`src/rtl/spin_majority_sampler.sv`:
```
// Majority-votes each bit of a SPINS-wide comparator vector over SAMPLES valid cycles
// and offers the voted spin states downstream over a valid/ready handshake.
module spin_majority_sampler #(
  parameter int SPINS   = 32,
  parameter int SAMPLES = 16
) (
  input  logic             clk,
  input  logic             rst_n,
  input  logic             start,
  input  logic             abort,
  input  logic             cmp_valid,
  input  logic [SPINS-1:0] comparison,
  output logic             spins_valid,
  input  logic             spins_ready,
  output logic [SPINS-1:0] spins,
  output logic             busy
);

  localparam int CW = $clog2(SAMPLES + 1);

  typedef enum logic [1:0] {
    IDLE  = 2'd0,
    ACCUM = 2'd1,
    HOLD  = 2'd2
  } state_t;

  state_t           state;
  logic [CW-1:0]    cnt      [SPINS];
  logic [CW-1:0]    cnt_next [SPINS];
  logic [CW-1:0]    samp;
  logic [SPINS-1:0] vote;
  logic             last;

  // Vote on counts that already include this cycle's sample; doubling in CW+1 bits cannot overflow.
  always_comb begin
    last = (samp == CW'(SAMPLES - 1));
    vote = spins;
    for (int unsigned i = 0; i < SPINS; i++) begin
      cnt_next[i] = cnt[i] + CW'(comparison[i]);
      if ({cnt_next[i], 1'b0} > (CW + 1)'(SAMPLES))
        vote[i] = 1'b1;
      else if ({cnt_next[i], 1'b0} < (CW + 1)'(SAMPLES))
        vote[i] = 1'b0;
    end
  end

  always_ff @(posedge clk or negedge rst_n) begin
    if (!rst_n) begin
      state       <= IDLE;
      spins       <= '0;
      spins_valid <= 1'b0;
      busy        <= 1'b0;
      samp        <= '0;
      for (int unsigned i = 0; i < SPINS; i++) cnt[i] <= '0;
    end else begin
      case (state)
        IDLE: begin
          if (start && !abort) begin
            state <= ACCUM;
            busy  <= 1'b1;
            samp  <= '0;
            for (int unsigned i = 0; i < SPINS; i++) cnt[i] <= '0;
          end
        end
        ACCUM: begin
          if (abort) begin
            state <= IDLE;
            busy  <= 1'b0;
            samp  <= '0;
            for (int unsigned i = 0; i < SPINS; i++) cnt[i] <= '0;
          end else if (cmp_valid) begin
            samp <= samp + CW'(1);
            for (int unsigned i = 0; i < SPINS; i++) cnt[i] <= cnt_next[i];
            if (last) begin
              state       <= HOLD;
              spins       <= vote;
              spins_valid <= 1'b1;
            end
          end
        end
        HOLD: begin
          if (abort) begin
            state       <= IDLE;
            spins_valid <= 1'b0;
            busy        <= 1'b0;
          end else if (spins_ready) begin
            spins_valid <= 1'b0;
            if (start) begin
              state <= ACCUM;
              samp  <= '0;
              for (int unsigned i = 0; i < SPINS; i++) cnt[i] <= '0;
            end else begin
              state <= IDLE;
              busy  <= 1'b0;
            end
          end
        end
        default: begin
          state       <= IDLE;
          spins_valid <= 1'b0;
          busy        <= 1'b0;
        end
      endcase
    end
  end

endmodule

```
`config.mk`:
```
export PLATFORM = asap7
export DESIGN_NAME = spin_majority_sampler
export DESIGN_NICKNAME = d
export VERILOG_FILES = /design/src/rtl/spin_majority_sampler.sv
export SDC_FILE = /design/constraint.sdc
export NUM_CORES = 1
export LEC_CHECK = 0
export BUFFER_PORTS_ARGS = -buffer_cell BUFx2_ASAP7_75t_R
export CORE_AREA = 1.5 1.5 22.9 23.1
export CORNER = BC
export DETAILED_ROUTE_END_ITERATION = 16
export DIE_AREA = 0 0 24.4 24.6
export HOLD_SLACK_MARGIN = 6.0
export PLACE_DENSITY = 0.65
export RECOVER_POWER = 25
export SKIP_LAST_GASP = 1
export SYNTH_ARGS = -nofsm -noshare
export SYNTH_HDL_FRONTEND = slang
export SYNTH_SLANG_ARGS = --single-unit
```
`constraint.sdc`:
```
# times in ps, capacitances in fF
create_clock -name clk -period 290 [get_ports clk]
set_input_delay 14.5 -clock clk [delete_from_list [all_inputs] [get_ports clk]]
set_output_delay 14.5 -clock clk [all_outputs]
set_load 1 [all_outputs]
```
`asap7_excerpts/config.mk`:
```
# From asap7/config.mk (excerpt)
# The design's config.mk overrides what is set with ?=.
export DONT_USE_CELLS          = *x1p*_ASAP7* *xp*_ASAP7*
export DONT_USE_CELLS          += SDF* ICG*
export MIN_ROUTING_LAYER       ?= M2
export MIN_CLK_ROUTING_LAYER   ?= M4
export MAX_ROUTING_LAYER       ?= M7
```
`asap7_excerpts/tech.lef`:
```
# From asap7/lef/asap7_tech_1x_201209.lef (excerpt)
LAYER M1
  TYPE ROUTING ;
  DIRECTION VERTICAL ;
  PITCH 0.036 ;
  WIDTH 0.018 ;
END M1
LAYER M2
  TYPE ROUTING ;
  DIRECTION HORIZONTAL ;
  WIDTH 0.018 ;
  PITCH 0.045 0.036 ;
END M2
LAYER M3
  TYPE ROUTING ;
  DIRECTION VERTICAL ;
  PITCH 0.036 ;
  WIDTH 0.018 ;
END M3
LAYER M4
  TYPE ROUTING ;
  DIRECTION HORIZONTAL ;
  PITCH 0.048 ;
  WIDTH 0.024 ;
END M4
LAYER M5
  TYPE ROUTING ;
  DIRECTION VERTICAL ;
  PITCH 0.048 ;
  WIDTH 0.024 ;
END M5
LAYER M6
  TYPE ROUTING ;
  DIRECTION HORIZONTAL ;
  PITCH 0.064 ;
  WIDTH 0.032 ;
END M6
LAYER M7
  TYPE ROUTING ;
  DIRECTION VERTICAL ;
  PITCH 0.064 ;
  WIDTH 0.032 ;
  TYPE ROUTING ;
  DIRECTION VERTICAL ;
END M7
# From asap7/lef/asap7sc7p5t_28_R_1x_220121a.lef (excerpt)
SITE asap7sc7p5t
  CLASS CORE ;
  SIZE 0.054 BY 0.270 ;
END asap7sc7p5t
```
`asap7_excerpts/setRC.tcl`:
```
# From asap7/setRC.tcl (excerpt)
# kohm/um and fF/um, for estimates until the routed wires are extracted.
set_layer_rc -layer M2 -resistance 4.62311E-02 -capacitance 1.84542E-01
set_layer_rc -layer M3 -resistance 3.63251E-02 -capacitance 1.53955E-01
set_layer_rc -layer M4 -resistance 2.03083E-02 -capacitance 1.89434E-01
set_layer_rc -layer M5 -resistance 1.93005E-02 -capacitance 1.71593E-01
set_layer_rc -layer M6 -resistance 1.18619E-02 -capacitance 1.76146E-01
set_layer_rc -layer M7 -resistance 1.25311E-02 -capacitance 1.47030E-01
set_wire_rc -signal -resistance 3.23151E-02 -capacitance 1.73323E-01
set_wire_rc -clock -resistance 5.13971E-02 -capacitance 1.44549E-01
```
`asap7_excerpts/cells.lib`:
```
/* Excerpt of the cell library that the flow read, with its values unchanged. It holds, for a
   selection of cell families, the type with the most instances after synthesis of run 1. It also
   covers part of the worst setup path after layout of run 1. Some of that path's arcs have their
   delay table, with only the index points near the path's slews and loads. All files have the units
   and conditions of the first. Everything else is left out. */
/* asap7/lib/NLDM/asap7sc7p5t_AO_RVT_FF_nldm_211120.lib.gz */
library (asap7sc7p5t_AO_RVT_FF_nldm_211120) {
  delay_model : table_lookup;
  capacitive_load_unit (1,ff);
  leakage_power_unit : "1pW";
  time_unit : "1ps";
  voltage_unit : "1V";
  input_threshold_pct_fall : 50;
  input_threshold_pct_rise : 50;
  nom_temperature : 0;
  nom_voltage : 0.77;
  output_threshold_pct_fall : 50;
  output_threshold_pct_rise : 50;
  slew_lower_threshold_pct_fall : 10;
  slew_lower_threshold_pct_rise : 10;
  slew_upper_threshold_pct_fall : 90;
  slew_upper_threshold_pct_rise : 90;
  operating_conditions (PVT_0P77V_0C) {
    process : 1;
    temperature : 0;
    voltage : 0.77;
  }
  cell (AO21x1_ASAP7_75t_R) {
    area : 0.08748;
    leakage_power () {
      value : 82.0151;
    }
    pin (Y) {
      direction : output;
      function : "(A1 * A2) + (B)";
      max_capacitance : 46.08;
    }
    pin (A1) {
      direction : input;
      capacitance : 0.620008;
    }
    pin (A2) {
      direction : input;
      capacitance : 0.634173;
    }
    pin (B) {
      direction : input;
      capacitance : 0.634463;
    }
  }
}
/* asap7/lib/NLDM/asap7sc7p5t_INVBUF_RVT_FF_nldm_220122.lib.gz */
library (asap7sc7p5t_INVBUF_RVT_FF_nldm_211120) {
  lu_table_template (delay_template_7x7_x1) {
    variable_1 : input_net_transition;
    variable_2 : total_output_net_capacitance;
  }
  cell (BUFx6f_ASAP7_75t_R) {
    area : 0.1458;
    pin (Y) {
      direction : output;
      function : "A";
      max_capacitance : 184.32;
      timing () {
        related_pin : "A";
        timing_sense : positive_unate;
        timing_type : combinational;
        cell_rise (delay_template_7x7_x1) {
          index_1 ("40, 80");
          index_2 ("11.52, 23.04, 46.08");
          values ( \
            "23.5191, 28.9429, 39.4394", \
            "28.2278, 33.6601, 44.03" \
          );
        }
      }
    }
    pin (A) {
      direction : input;
      capacitance : 1.33316;
    }
  }
  cell (INVx1_ASAP7_75t_R) {
    area : 0.04374;
    leakage_power () {
      value : 32.6162;
    }
    pin (Y) {
      direction : output;
      function : "!A";
      max_capacitance : 46.08;
      timing () {
        related_pin : "A";
        timing_sense : negative_unate;
        timing_type : combinational;
        cell_rise (delay_template_7x7_x1) {
          index_1 ("10, 20, 40");
          index_2 ("1.44, 2.88, 5.76");
          values ( \
            "8.77241, 12.5882, 20.1878", \
            "11.5546, 16.0743, 23.6779", \
            "15.3862, 21.4407, 30.6086" \
          );
        }
      }
    }
    pin (A) {
      direction : input;
      capacitance : 0.683716;
    }
  }
}
/* asap7/lib/NLDM/asap7sc7p5t_SIMPLE_RVT_FF_nldm_211120.lib.gz */
library (asap7sc7p5t_SIMPLE_RVT_FF_nldm_250407) {
  lu_table_template (delay_template_7x7) {
    variable_1 : input_net_transition;
    variable_2 : total_output_net_capacitance;
  }
  cell (AND2x2_ASAP7_75t_R) {
    area : 0.08748;
    pin (Y) {
      direction : output;
      function : "(A * B)";
      max_capacitance : 92.16;
      timing () {
        related_pin : "B";
        timing_sense : positive_unate;
        timing_type : combinational;
        cell_rise (delay_template_7x7) {
          index_1 ("10, 20, 40");
          index_2 ("11.52, 23.04, 46.08");
          values ( \
            "30.7643, 46.0984, 76.553", \
            "33.439, 48.7714, 79.2408", \
            "37.1895, 52.5519, 83.0027" \
          );
        }
      }
    }
    pin (A) {
      direction : input;
      capacitance : 0.565527;
    }
    pin (B) {
      direction : input;
      capacitance : 0.577011;
    }
  }
}
/* asap7/lib/NLDM/asap7sc7p5t_SEQ_RVT_FF_nldm_220123.lib */
library (asap7sc7p5t_SEQ_RVT_FF_nldm_220123) {
  lu_table_template (delay_template_7x7) {
    variable_1 : input_net_transition;
    variable_2 : total_output_net_capacitance;
  }
  cell (DFFASRHQNx1_ASAP7_75t_R) {
    area : 0.37908;
    leakage_power () {
      value : 190.671;
    }
    pin (QN) {
      direction : output;
      function : "IQN";
      max_capacitance : 46.08;
      timing () {
        related_pin : "CLK";
        timing_sense : non_unate;
        timing_type : rising_edge;
        cell_fall (delay_template_7x7) {
          index_1 ("10, 20, 40");
          index_2 ("2.88, 5.76");
          values ( \
            "48.2945, 57.9249", \
            "51.0991, 60.73", \
            "55.2367, 64.8754" \
          );
        }
      }
    }
    pin (CLK) {
      direction : input;
      capacitance : 0.503152;
    }
    pin (D) {
      direction : input;
      capacitance : 0.623429;
    }
    pin (RESETN) {
      direction : input;
      capacitance : 0.802909;
    }
    pin (SETN) {
      direction : input;
      capacitance : 1.16446;
    }
    ff (IQN,IQNN) {
      clear : "!SETN";
      clocked_on : "CLK";
      next_state : "!D";
      preset : "!RESETN";
    }
  }
}
```
* Use of the excerpt's cells after synthesis of run 1 *
cells by type
  cell type         number  area of all instances (µm²)
  DFFASRHQNx1       201     76.195
  AO21x1            197     17.234
  INVx1             177     7.742
  BUFx6f            3       0.437
  AND2x2            2       0.175
  other types (27)  623     64.706
  total             1,203   166.489

* Cell delays on the worst setup path of the routed design of run 1 *
With extracted wires. A load is pins plus wire; the timer also models wire resistance, so a delay can differ from the table's value at that load.

launch
  path type = register -> register
  clock arrival at the launching flip-flop = 60.2 ps

arc by arc
  cell type    pins       edge in and out  input wire delay (ps)  input transition (ps)  output load (fF)  arc delay (ps)  arrival at the output (ps)
  DFFASRHQNx1  CLK -> QN  rise -> fall     0.0                    13.0                   4.01              52.7            113.0
  INVx1        A -> Y     fall -> rise     0.4                    33.7                   3.25              20.8            134.1
  AND3x1       B -> Y     rise -> rise     0.2                    27.2                   4.50              32.0            166.4
  AND2x2       B -> Y     rise -> rise     0.3                    32.5                   11.87             34.6            201.2
  BUFx6f       A -> Y     rise -> rise     0.8                    42.2                   37.90             25.1            227.1
  AND3x1       C -> Y     rise -> rise     25.9                   88.7                   0.73              23.8            276.8
  BUFx2        A -> Y     rise -> rise     0.1                    10.2                   0.70              13.2            290.1
  AO21x1       B -> Y     rise -> rise     0.1                    5.4                    0.68              10.3            300.5

end of the path
  arrival time = 300.6 ps
  data required time = 334.8 ps
  setup slack = 34.3 ps

==> results.py, run 1 <==
metrics = {
    "global_route": {
        "grt_start_max_net_pins": 65,
        "globalRouteOverflowTotal": 0,
        "grt_pass1_vias": 11600,
        "grt_pass1_wl_mm": 5.63,
        "grt_util_all_layers_pct": 6.88,
    },
    "logic_synthesis": {
        "postSynthRegisterBits": 201,
        "main_flop_type_after_synthesis": "DFFASRHQNx1_ASAP7_75t_R",
        "synth-async-reset-ratio_pct": 100,
        "synth_area_sq_um": 166,
        "sequential_to_total_area_share_from_yosys_stat_pct": 45.8,
        "syn_inst": 1203,
        "yosysUniqueCellTypes": 32,
        "yosys_warnings": 1,
        "postSynthAreaPerCell_sq_um": 0.138,
    },
    "drt": {
        "route.layer.m2.wl_mm": 1.37,
        "drc": 0,
        "dr_wl_m4_microns": 314,
        "routedWlPerCell_microns": 2.00,
        "route.antenna.remaining_nets": 0,
        "drt_pass1_iterations": 4,
        "drt-vias-per-instance": 7.28,
        "vias": 12800,
        "drt_wl_total_mm": 3.50,
        "drtIter0Drc": 277,
        "route.m3.wl_mm": 1.73,
    },
    "die": {
        "die_h_microns": 24.6,
        "floorplan.die.width_microns": 24.4,
        "number_of_placement_rows": 79,
        "io_pins": 72,
        "initial_core_util_pct": 36.5,
        "floorplan.die_area_sq_um": 600,
        "design.core.area_sq_um": 456,
    },
    "placement": {
        "dp.final_hpwl_mm": 2.25,
        "gp_congestion": 0.547,
        "post_dp_cell_area_sq_um": 183,
        "port_buffers": 71,
    },
    "power_and_ir_drop": {
        "power.density_cell_area_nw_per_um2": 12200,
        "vdd_drop_max_mv": 5.50,
        "static-leakage-power_nw": 93.9,
    },
    "timing": {
        "timing_hold_violations_final": 0,
        "worstMarginPinSlew_ps": 229,
        "worst_clock_skew_ps": 5.49,
        "rsz0062_at_grt": "false",
        "timing.final.setup_violations": 0,
        "timing.setup.tns_ps": 0,
        "layout_worst_path_cycle_share_pct": 88.2,
        "timing.fmax_ghz": 3.91,
        "timing_max_transition_violations_final": 0,
        "post-route-min-period_ps": 256,
        "relSlewSlack_pct": 28.4,
    },
    "run_status": {
        "outcome": "finished, final reports clean",
    },
    "critical_path": {
        "cp-start-kind": "register",
        "criticalPathCategory": "register to register",
        "critPathCaptureType": "register",
        "path_max_fanout": 46,
        "req_time_crit_path_ps": 335,
        "cp.arrival_ps": 301,
    },
    "cells_and_area": {
        "nNetsFinal": 1628,
        "finalInstanceArea_sq_um": 198,
        "drive_gt1_share_pct": 25.9,
        "syn2layout_area_growth_pct": 18.8,
        "antenna_cells": 0,
    },
    "clock_network": {
        "cts-htree-levels": 1,
        "worst_skew_pair.late_latency_ps": 61,
        "cts_root_buf": "BUFx8_ASAP7_75t_R",
        "setup_buffers_after_cts": 0,
        "numCtsBuffers": 13,
        "tritoncts_num_sinks": 201,
        "clk_pin_slew_ps": 15,
        "clock_tree_from_tritoncts": "built",
        "clock_tree.buffer_depth": 3,
    },
    "hold_path": {
        "type_of_the_worst_min_delay_path": "input port to register",
    },
    "job": {
        "drv_cap": 0,
    },
}
[cells in the mapped netlist, types with 4 or more instances]
cell / number / area, sq um
DFFASRHQNx1_ASAP7_75t_R: 201 / 76.2
AO21x1_ASAP7_75t_R: 197 / 17.2
INVx1_ASAP7_75t_R: 177 / 7.74
OAI21x1_ASAP7_75t_R: 107 / 12.5
OA21x2_ASAP7_75t_R: 75 / 7.65
OR4x1_ASAP7_75t_R: 50 / 5.10
BUFx2_ASAP7_75t_R: 49 / 3.57
OR3x1_ASAP7_75t_R: 49 / 4.29
AND4x1_ASAP7_75t_R: 44 / 4.49
NAND2x1_ASAP7_75t_R: 43 / 3.76
OR2x2_ASAP7_75t_R: 39 / 3.41
AND3x1_ASAP7_75t_R: 37 / 3.24
AO32x1_ASAP7_75t_R: 33 / 3.85
XNOR2x2_ASAP7_75t_R: 27 / 4.33
AO22x1_ASAP7_75t_R: 25 / 3.28
OA211x2_ASAP7_75t_R: 15 / 1.75
NOR2x1_ASAP7_75t_R: 7 / 0.612
AND5x1_ASAP7_75t_R: 4 / 0.467
AO33x2_ASAP7_75t_R: 4 / 0.583
[kinds of logic after synthesis]
logic type      after synthesis  synth area share [%]
compound gates              463                  28.7
xor+xnor                     27                  2.60
buf+inv                     231                  7.18
flops                       201                  45.8
other cells                   1                0.0263
simple gates                280                  15.7
[sequential cells by signal (all words and copies together), names as in the netlist]
register	count
spins	32
state	2
cnt	160
busy	1
samp	5
spins_valid	1
[worst max-delay path, cell delays in order, from the launching register on]
cell	delay (ps)
DFFASRHQNx1_ASAP7_75t_R	53
INVx1_ASAP7_75t_R	21
AND3x1_ASAP7_75t_R	32
AND2x2_ASAP7_75t_R	35
BUFx6f_ASAP7_75t_R	25
AND3x1_ASAP7_75t_R	24
BUFx2_ASAP7_75t_R	13
AO21x1_ASAP7_75t_R	10
[cell usage in the layout, fill, tap and decap left out]
master / netlist / final
BUFx2_ASAP7_75t_R: 49 / 209
DFFASRHQNx1_ASAP7_75t_R: 201 / 201
TIEHIx1_ASAP7_75t_R: 1 / 201
AO21x1_ASAP7_75t_R: 197 / 197
INVx1_ASAP7_75t_R: 177 / 177
OAI21x1_ASAP7_75t_R: 107 / 107
OA21x2_ASAP7_75t_R: 75 / 75
OR4x1_ASAP7_75t_R: 50 / 50
OR3x1_ASAP7_75t_R: 49 / 49
AND4x1_ASAP7_75t_R: 44 / 44
NAND2x1_ASAP7_75t_R: 43 / 42
OR2x2_ASAP7_75t_R: 39 / 39
AND3x1_ASAP7_75t_R: 37 / 37
AO32x1_ASAP7_75t_R: 33 / 33
XNOR2x2_ASAP7_75t_R: 27 / 27
AO22x1_ASAP7_75t_R: 25 / 25
OA211x2_ASAP7_75t_R: 15 / 15
BUFx16f_ASAP7_75t_R: 0 / 10
BUFx3_ASAP7_75t_R: 1 / 10
NOR2x1_ASAP7_75t_R: 7 / 7
BUFx6f_ASAP7_75t_R: 3 / 7
AND5x1_ASAP7_75t_R: 4 / 4
AO33x2_ASAP7_75t_R: 4 / 4
BUFx12_ASAP7_75t_R: 0 / 4
AOI21x1_ASAP7_75t_R: 3 / 3
OAI22x1_ASAP7_75t_R: 3 / 3
BUFx8_ASAP7_75t_R: 0 / 3
AND2x2_ASAP7_75t_R: 2 / 2
NAND2x2_ASAP7_75t_R: 0 / 1
OR3x2_ASAP7_75t_R: 1 / 1
OR4x2_ASAP7_75t_R: 1 / 1
OR2x6_ASAP7_75t_R: 1 / 1
NOR2x2_ASAP7_75t_R: 1 / 1
AOI22x1_ASAP7_75t_R: 1 / 1
OR5x1_ASAP7_75t_R: 1 / 1
INVx3_ASAP7_75t_R: 0 / 1
INVx5_ASAP7_75t_R: 0 / 1
INVx4_ASAP7_75t_R: 0 / 1
BUFx4_ASAP7_75t_R: 0 / 1
[where the power goes]
part / total [mW] / switching, mW / leakage [nW] / internal (mW)
clock: 0.848 / 0.384 / 4.87 / 0.464
sequential: 1.00 / 0.167 / 20.8 / 0.837
combinational: 0.559 / 0.266 / 68.2 / 0.293
[worst paths after layout]
kind | from | endpoint | slack [ps] | cells after the start
min in group asynchronous | rst_n | cnt[35]$_DFFE_PN0P_ | 18 | 6
hold / removal | comparison[1] | cnt[151]$_DFFE_PN0P_ | 7 | 6
max in group asynchronous | rst_n | cnt[82]$_DFFE_PN0P_ | 189 | 5
setup reg to reg | state[0]$_DFFE_PN0P_ | cnt[25]$_DFFE_PN0P_ | 34 | 7
setup / recovery | state[0]$_DFFE_PN0P_ | cnt[25]$_DFFE_PN0P_ | 34 | 7
hold reg to reg | spins[17]$_DFFE_PN0P_ | spins[17]$_DFFE_PN0P_ | 40 | 1
[timing repair]
action / CTS / global route
hold buffers: 134 / 0
resized for setup: 0 / 0
endpoints found under the hold margin: 172 / 0
[metrics by stage]
stage	power [mW]	setup WS [ps]	instances	hold slack, ps	utilization, %
floorplan	1.44	78.3	1403	-2.40	-
global placement	1.53	50.2	1599	29.5	40.2
detailed placement	1.54	49.3	1599	29.3	40.2
CTS	2.42	40.9	1754	6.10	43.4
global route	2.49	31.3	1754	6.68	43.4
finish	2.41	34.3	1754	7.26	43.4
[routing by layer]
metal	vias up	global-route usage, %	part of all wire, %
M1	4831	-	-
M4	76	1.41	9.0
M3	668	14.2	50
M7	-	0	0
M6	0	0	0
M5	2	1.25	2.3
M2	7190	16.7	39
[cell type report]
class,instances,area [sq um]
tie cells,201,8.79
fillers,2360,258
clock inverters,3,0.262
inverters,177,7.74
flip-flops and latches,201,76.2
multi-input cells,770,78.4
clock buffers,18,4.74
repair buffers,226,17.2
well taps,158,4.61
No activity file was read; power rests on OpenSTA's default activity.
==> run 2, diff against run 1 <==
- ABC_AREA: default -> 1
- CORE_AREA: 1.5 1.5 22.9 23.1 -> 1.5 1.5 23.9 24.1
- DIE_AREA: 0 0 24.4 24.6 -> 0 0 25.4 25.6
- PLACE_DENSITY: 0.65 -> 0.64
==> results.py, run 2 <==
metrics = {
    "run_status": {
        "outcome": "finished, final reports clean",
    },
    "clock_network": {
        "cts-htree-levels": 1,
        "clk_pin_slew_ps": 13,
        "quantity_of_gates_resized_following_cts": 0,
        "cts_root_buf": "BUFx8_ASAP7_75t_R",
        "cts_hold_repair.buffers": 102,
        "tritoncts_num_sinks": 201,
        "clock_tree.buffer_depth": 3,
        "worst_skew_pair.late_latency_ps": 64,
        "numCtsBuffers": 14,
        "setup_buffers_after_cts": 0,
        "clock_tree_from_tritoncts": "built",
    },
    "critical_path": {
        "cp.arrival_ps": 305,
        "dominant_cell_type_by_count_on_the_critical_path": "NOR2x2_ASAP7_75t_R",
        "worst_path_largest_cell_delay_ps": 61,
        "req_time_crit_path_ps": 334,
        "cp-start-kind": "register",
        "r2r_cells": 8,
        "critPathCaptureType": "register",
        "criticalPathCategory": "register to register",
        "cpMaxStageDelayCell": "DFFASRHQNx1_ASAP7_75t_R",
        "path_max_fanout": 73,
        "cells_along_the_critical_path": "INVx4 -> NOR2x2 -> NAND2x2 -> OAI21x1 -> NOR2x2 -> AND2x6 -> INVx11 -> OAI22x1",
    },
    "timing": {
        "timing.setup.tns_ps": 0,
        "relSlewSlack_pct": 10.2,
        "timing.final.setup_violations": 0,
        "timing.fmax_ghz": 3.83,
        "worst_clock_skew_ps": 5.22,
        "whs_ps": 8.97,
        "rsz0062_at_grt": "false",
        "timing_hold_violations_final": 0,
        "timing_max_transition_violations_final": 0,
        "layout_worst_path_cycle_share_pct": 90.1,
        "worstMarginPinSlew_ps": 287,
        "post-route-min-period_ps": 261,
    },
    "logic_synthesis": {
        "main_flop_type_after_synthesis": "DFFASRHQNx1_ASAP7_75t_R",
        "synth.most_common_cell": "DFFASRHQNx1_ASAP7_75t_R",
        "syn_inst": 1241,
        "yosys_warnings": 1,
        "cell_types_with_the_largest_area_share_after_synthesis": "DFFASRHQNx1_ASAP7_75t_R (42%), NOR2x1_ASAP7_75t_R (9.3%), XOR2x2_ASAP7_75t_R (8.1%), AO21x1_ASAP7_75t_R (6.8%), NAND2x1_ASAP7_75t_R (6.4%)",
        "yosysUniqueCellTypes": 31,
        "postSynthAreaPerCell_sq_um": 0.147,
        "yosys.area.top_type_share_pct": 41.7,
        "postSynthRegisterBits": 201,
        "most_frequent_cells_after_synthesis": "DFFASRHQNx1_ASAP7_75t_R (201), NOR2x1_ASAP7_75t_R (194), INVx1_ASAP7_75t_R (172)",
        "yosys.area.top_type": "DFFASRHQNx1_ASAP7_75t_R",
        "synth-async-reset-ratio_pct": 100,
        "sequential_to_total_area_share_from_yosys_stat_pct": 41.7,
        "synth_area_sq_um": 183,
    },
    "drt": {
        "drt_wl_total_mm": 3.16,
        "routedWlPerCell_microns": 1.78,
        "vias": 11500,
        "drc": 0,
        "route.antenna.remaining_nets": 0,
        "drt-vias-per-instance": 6.47,
        "drtIter0Drc": 172,
        "drt_pass1_iterations": 4,
    },
    "cells_and_area": {
        "largest-register": "cnt",
        "largest_register_ff_count": 160,
        "syn2layout_area_growth_pct": 14.6,
        "nNetsFinal": 1640,
        "largest_registers": "cnt: 160 flops, spins: 32 flops, samp: 5 flops",
        "mostFrequentLayoutCells": "DFFASRHQNx1_ASAP7_75t_R (201), TIEHIx1_ASAP7_75t_R (201), NOR2x1_ASAP7_75t_R (194), BUFx2_ASAP7_75t_R (176), INVx1_ASAP7_75t_R (172)",
        "antenna_cells": 0,
        "drive_gt1_share_pct": 22.0,
    },
    "power_and_ir_drop": {
        "static-leakage-power_nw": 105,
        "power.density_cell_area_nw_per_um2": 16500,
        "vdd_drop_max_mv": 6.00,
        "seqPwrFrac_pct": 30.5,
        "pwr-share-clk_pct": 27.1,
        "power.switching_mw": 1.46,
        "power.internal_mw": 1.99,
        "switching_share_pct": 42.3,
        "finalPower_mw": 3.46,
        "comb_power_share_pct": 42.4,
    },
    "hold_path": {
        "type_of_the_worst_min_delay_path": "input port to register",
        "holdPathStages": 5,
    },
    "global_route": {
        "grt_util_all_layers_pct": 5.92,
        "globalRouteOverflowTotal": 0,
        "grt_start_max_net_pins": 78,
        "grt_pass1_vias": 11000,
        "grt_pass1_wl_mm": 5.21,
    },
    "die": {
        "floorplan.die_area_sq_um": 650,
        "number_of_placement_rows": 83,
        "floorplan.die.width_microns": 25.4,
        "design.core.area_sq_um": 501,
        "initial_core_util_pct": 36.5,
        "io_pins": 72,
        "die_h_microns": 25.6,
    },
    "placement": {
        "gp_congestion": 0.530,
        "port_buffers": 71,
        "dp.final_hpwl_mm": 2.12,
    },
    "job": {
        "drv_cap": 0,
    },
}
[run 2: final timing paths]
check / startpoint / endpoint / slack, ps
min: comparison[9] / cnt[110]$_DFFE_PN0P_ / 9
max: state[1]$_DFFE_PN0P_ / cnt[128]$_DFFE_PN0P_ / 29
max reg2reg: state[1]$_DFFE_PN0P_ / cnt[128]$_DFFE_PN0P_ / 29
min in group asynchronous: rst_n / cnt[71]$_DFFE_PN0P_ / 17
max in group asynchronous: rst_n / cnt[13]$_DFFE_PN0P_ / 165
min reg2reg: samp[4]$_DFFE_PN0P_ / samp[4]$_DFFE_PN0P_ / 39
[run 2: power by group through the flow]
stage	clock network (mW)	logic (mW)	registers (mW)
detailed placement	0	1.39	1.07
global route	0.985	1.54	1.06
floorplan	0	1.45	1.05
finish	0.936	1.47	1.05
CTS	0.954	1.48	1.05
global placement	0	1.38	1.06
[run 2: layer usage]
metal	part of all wire (%)	track usage (%)	wire, microns	vias to the layer above
M7	0	0	0	-
M6	0	0	0	0
M5	2.4	1.03	76	2
M4	5.8	1.29	183	65
M3	50	12.5	1590	341
M2	41	13.8	1300	6624
M1	-	-	-	4467
[run 2: metrics by stage]
| step | utilization (%) | std cells | area (sq um) | setup slack, ps |
|---|---|---|---|---|
| final | 41.8 | 1776 | 210 | 28.6 |
| after global routing | 41.8 | 1776 | 210 | 18.0 |
| after CTS | 41.9 | 1776 | 210 | 35.3 |
| after detailed placement | 39.2 | 1650 | 197 | 37.7 |
| after global placement | 39.2 | 1650 | 197 | 39.6 |
| after floorplan | - | 1441 | 192 | 85.3 |
[run 2: kinds of logic (layout without fill, tap and decap cells)]
group           Yosys count  count (layout)  share of synthesized area [%]
compound gates          309             309                           18.6
xor+xnor                124             124                           10.9
buf+inv                 219             388                           8.31
flops                   201             201                           41.7
other cells               1             201                         0.0239
simple gates            387             387                           20.6
[run 2: layout make-up]
cell class	count	area, sq um
clock inverter	2	0.408
clock buffer	22	5.61
multi-input combinational	820	91.5
sequential	201	76.2
inverter	176	7.95
tie	201	8.79
tap	166	4.84
fill	2440	291
timing repair buffer	188	14.4
[run 2: worst max-delay path: cells and delay by family, from the launching register on]
family	cells	cell delay, ps
AO/OA/AOI/OAI	2	31
buffers and inverters	2	46
flip-flops	1	61
AND/OR/NAND/NOR	4	74
==> run 3, diff against run 2 <==
- CTS_BUF_LIST: default -> BUFx8_ASAP7_75t_R
- RECOVER_POWER: 25 -> default
==> results.py, run 3 (synthesized netlist as in run 2, its figures left out) <==
metrics = {
    "global_route": {
        "grt_util_all_layers_pct": 5.98,
        "grt_pass1_wl_mm": 5.27,
        "grt_start_max_net_pins": 78,
        "globalRouteOverflowTotal": 0,
        "grt_pass1_vias": 11100,
    },
    "cells_and_area": {
        "largest-register": "cnt",
        "fill_cells": 2448,
        "largest_registers": "cnt: 160 flops, spins: 32 flops, samp: 5 flops",
        "nNetsFinal": 1659,
        "mostFrequentLayoutCells": "DFFASRHQNx1_ASAP7_75t_R (201), TIEHIx1_ASAP7_75t_R (201), NOR2x1_ASAP7_75t_R (194), INVx1_ASAP7_75t_R (180), BUFx2_ASAP7_75t_R (179)",
        "seq_area_sq_um": 76.2,
        "largest_register_ff_count": 160,
        "finalInstanceArea_sq_um": 211,
        "finish.cell_count_without_fillers": 1805,
        "antenna_cells": 0,
        "multiInputGateArea_sq_um": 91.5,
        "drive_gt1_share_pct": 22.9,
        "layout.core_utilization_pct": 42.1,
        "syn2layout_area_growth_pct": 15.4,
    },
    "critical_path": {
        "dominant_cell_type_by_count_on_the_critical_path": "NOR2x2_ASAP7_75t_R",
        "worst_setup_path_endpoint": "cnt[128]$_DFFE_PN0P_",
        "crit_path_start": "state[1]$_DFFE_PN0P_",
        "cpMaxStageDelayCell": "DFFASRHQNx1_ASAP7_75t_R",
        "r2r_slack_ps": 30,
        "criticalPathCategory": "register to register",
        "req_time_crit_path_ps": 337,
        "cells_along_the_critical_path": "INVx4 -> NOR2x2 -> NAND2x2 -> OAI21x1 -> NOR2x2 -> AND2x6 -> INVx11 -> OAI22x1",
        "cp-start-kind": "register",
        "worst_path_largest_cell_delay_ps": 60,
        "r2r_cells": 8,
        "cp.arrival_ps": 307,
        "r2r-start": "state[1]$_DFFE_PN0P_",
        "critPathCaptureType": "register",
        "path_max_fanout": 73,
        "timing.rr.end": "cnt[128]$_DFFE_PN0P_",
    },
    "clock_network": {
        "numCtsBuffers": 26,
        "tritoncts_num_sinks": 201,
        "clk_pin_slew_ps": 11,
        "clock_tree.buffer_depth": 3,
        "cts_root_buf": "BUFx8_ASAP7_75t_R",
        "worst_skew_pair.late_latency_ps": 65,
        "cts-htree-levels": 1,
        "setup_buffers_after_cts": 0,
        "clock_tree_from_tritoncts": "built",
    },
    "timing": {
        "timing_max_transition_violations_final": 0,
        "timing.setup.tns_ps": 0,
        "relSlewSlack_pct": 58.2,
        "worstMarginPinSlew_ps": 134,
        "whs_ps": 8.08,
        "worst_slack_ps": 29.9,
        "timing_hold_violations_final": 0,
        "layout_worst_path_cycle_share_pct": 89.7,
        "worst_clock_skew_ps": 4.33,
        "post-route-min-period_ps": 260,
        "timing.final.setup_violations": 0,
        "rsz0062_at_grt": "false",
        "timing.fmax_ghz": 3.84,
    },
    "power_and_ir_drop": {
        "finalPower_mw": 3.47,
        "vdd_drop_max_mv": 6.39,
        "power.density_cell_area_nw_per_um2": 16500,
        "static-leakage-power_nw": 106,
    },
    "drt": {
        "drt_wl_total_mm": 3.19,
        "route.antenna.remaining_nets": 0,
        "drtIter0Drc": 135,
        "drc": 0,
        "vias": 11600,
        "drt-vias-per-instance": 6.42,
        "routedWlPerCell_microns": 1.76,
        "drt_pass1_iterations": 4,
    },
    "placement": {
        "gp_congestion": 0.530,
        "port_buffers": 71,
        "dp.final_hpwl_mm": 2.12,
        "post_dp_cell_area_sq_um": 197,
        "dpl_worst_slack_ps": 37.7,
        "dpl.cell_count": 1650,
    },
    "die": {
        "floorplan.die_area_sq_um": 650,
        "io_pins": 72,
        "die_h_microns": 25.6,
        "initial_core_util_pct": 36.5,
        "design.core.area_sq_um": 501,
        "number_of_placement_rows": 83,
        "floorplan.die.width_microns": 25.4,
    },
    "run_status": {
        "outcome": "finished, final reports clean",
    },
    "hold_path": {
        "type_of_the_worst_min_delay_path": "input port to asynchronous set/reset pin",
    },
    "job": {
        "drv_cap": 0,
    },
}
run 3: changes by cell type in the layout (fill, tap and decap cells not counted), sizes merged:
cell,previous run,this run
BUF,210,228
CKINVDC,1,0
INV,177,189
run 3: worst min path at each step:
stage	startpoint	endpoint	slack, ps	cells past startpoint
5_1_grt	comparison[14]	cnt[85]$_DFFE_PN0P_	7	5
3_3_place_gp	rst_n	cnt[80]$_DFFE_PN0P_	28	1
3_5_place_dp	rst_n	cnt[80]$_DFFE_PN0P_	28	1
2_1_floorplan	rst_n	busy$_DFFE_PN0P_	-2	0
4_1_cts	comparison[5]	cnt[130]$_DFFE_PN0P_	7	5
6_report	rst_n	spins[16]$_DFFE_PN0P_	8	5
run 3: layout make-up:
class	instances	area share (%)
Tap cell	166	2.29
Multi-Input combinational cell	820	43.3
Clock inverter	13	0.352
Timing Repair Buffer	195	7.27
Inverter	176	3.76
Sequential cell	201	36.1
Clock buffer	33	2.73
Tie cell	201	4.16
run 3: worst max-delay path: cells and delay by family (launching register included):
kind            cells  cell delay (ps)
simple gates        4               75
flops               1               60
buf+inv             2               48
compound gates      2               31
run 3: power by group:
group	internal, mW	switching [mW]
registers	0.877	0.176
clock network	0.525	0.400
logic	0.598	0.897
run 3: routing by layer:
layer	vias up	wire length, microns	track usage (%)
M1	4515	-	-
M2	6624	1300	13.8
M3	360	1600	12.6
M4	79	188	1.43
M5	2	95	1.22
M6	0	0	0
M7	-	0	0
run 3: repair_timing:
| item | 4_1_cts | 5_1_grt |
|---|---|---|
| gates resized for setup | 0 | 0 |
| hold buffers | 109 | 0 |
| endpoints found under the hold margin | 202 | 0 |
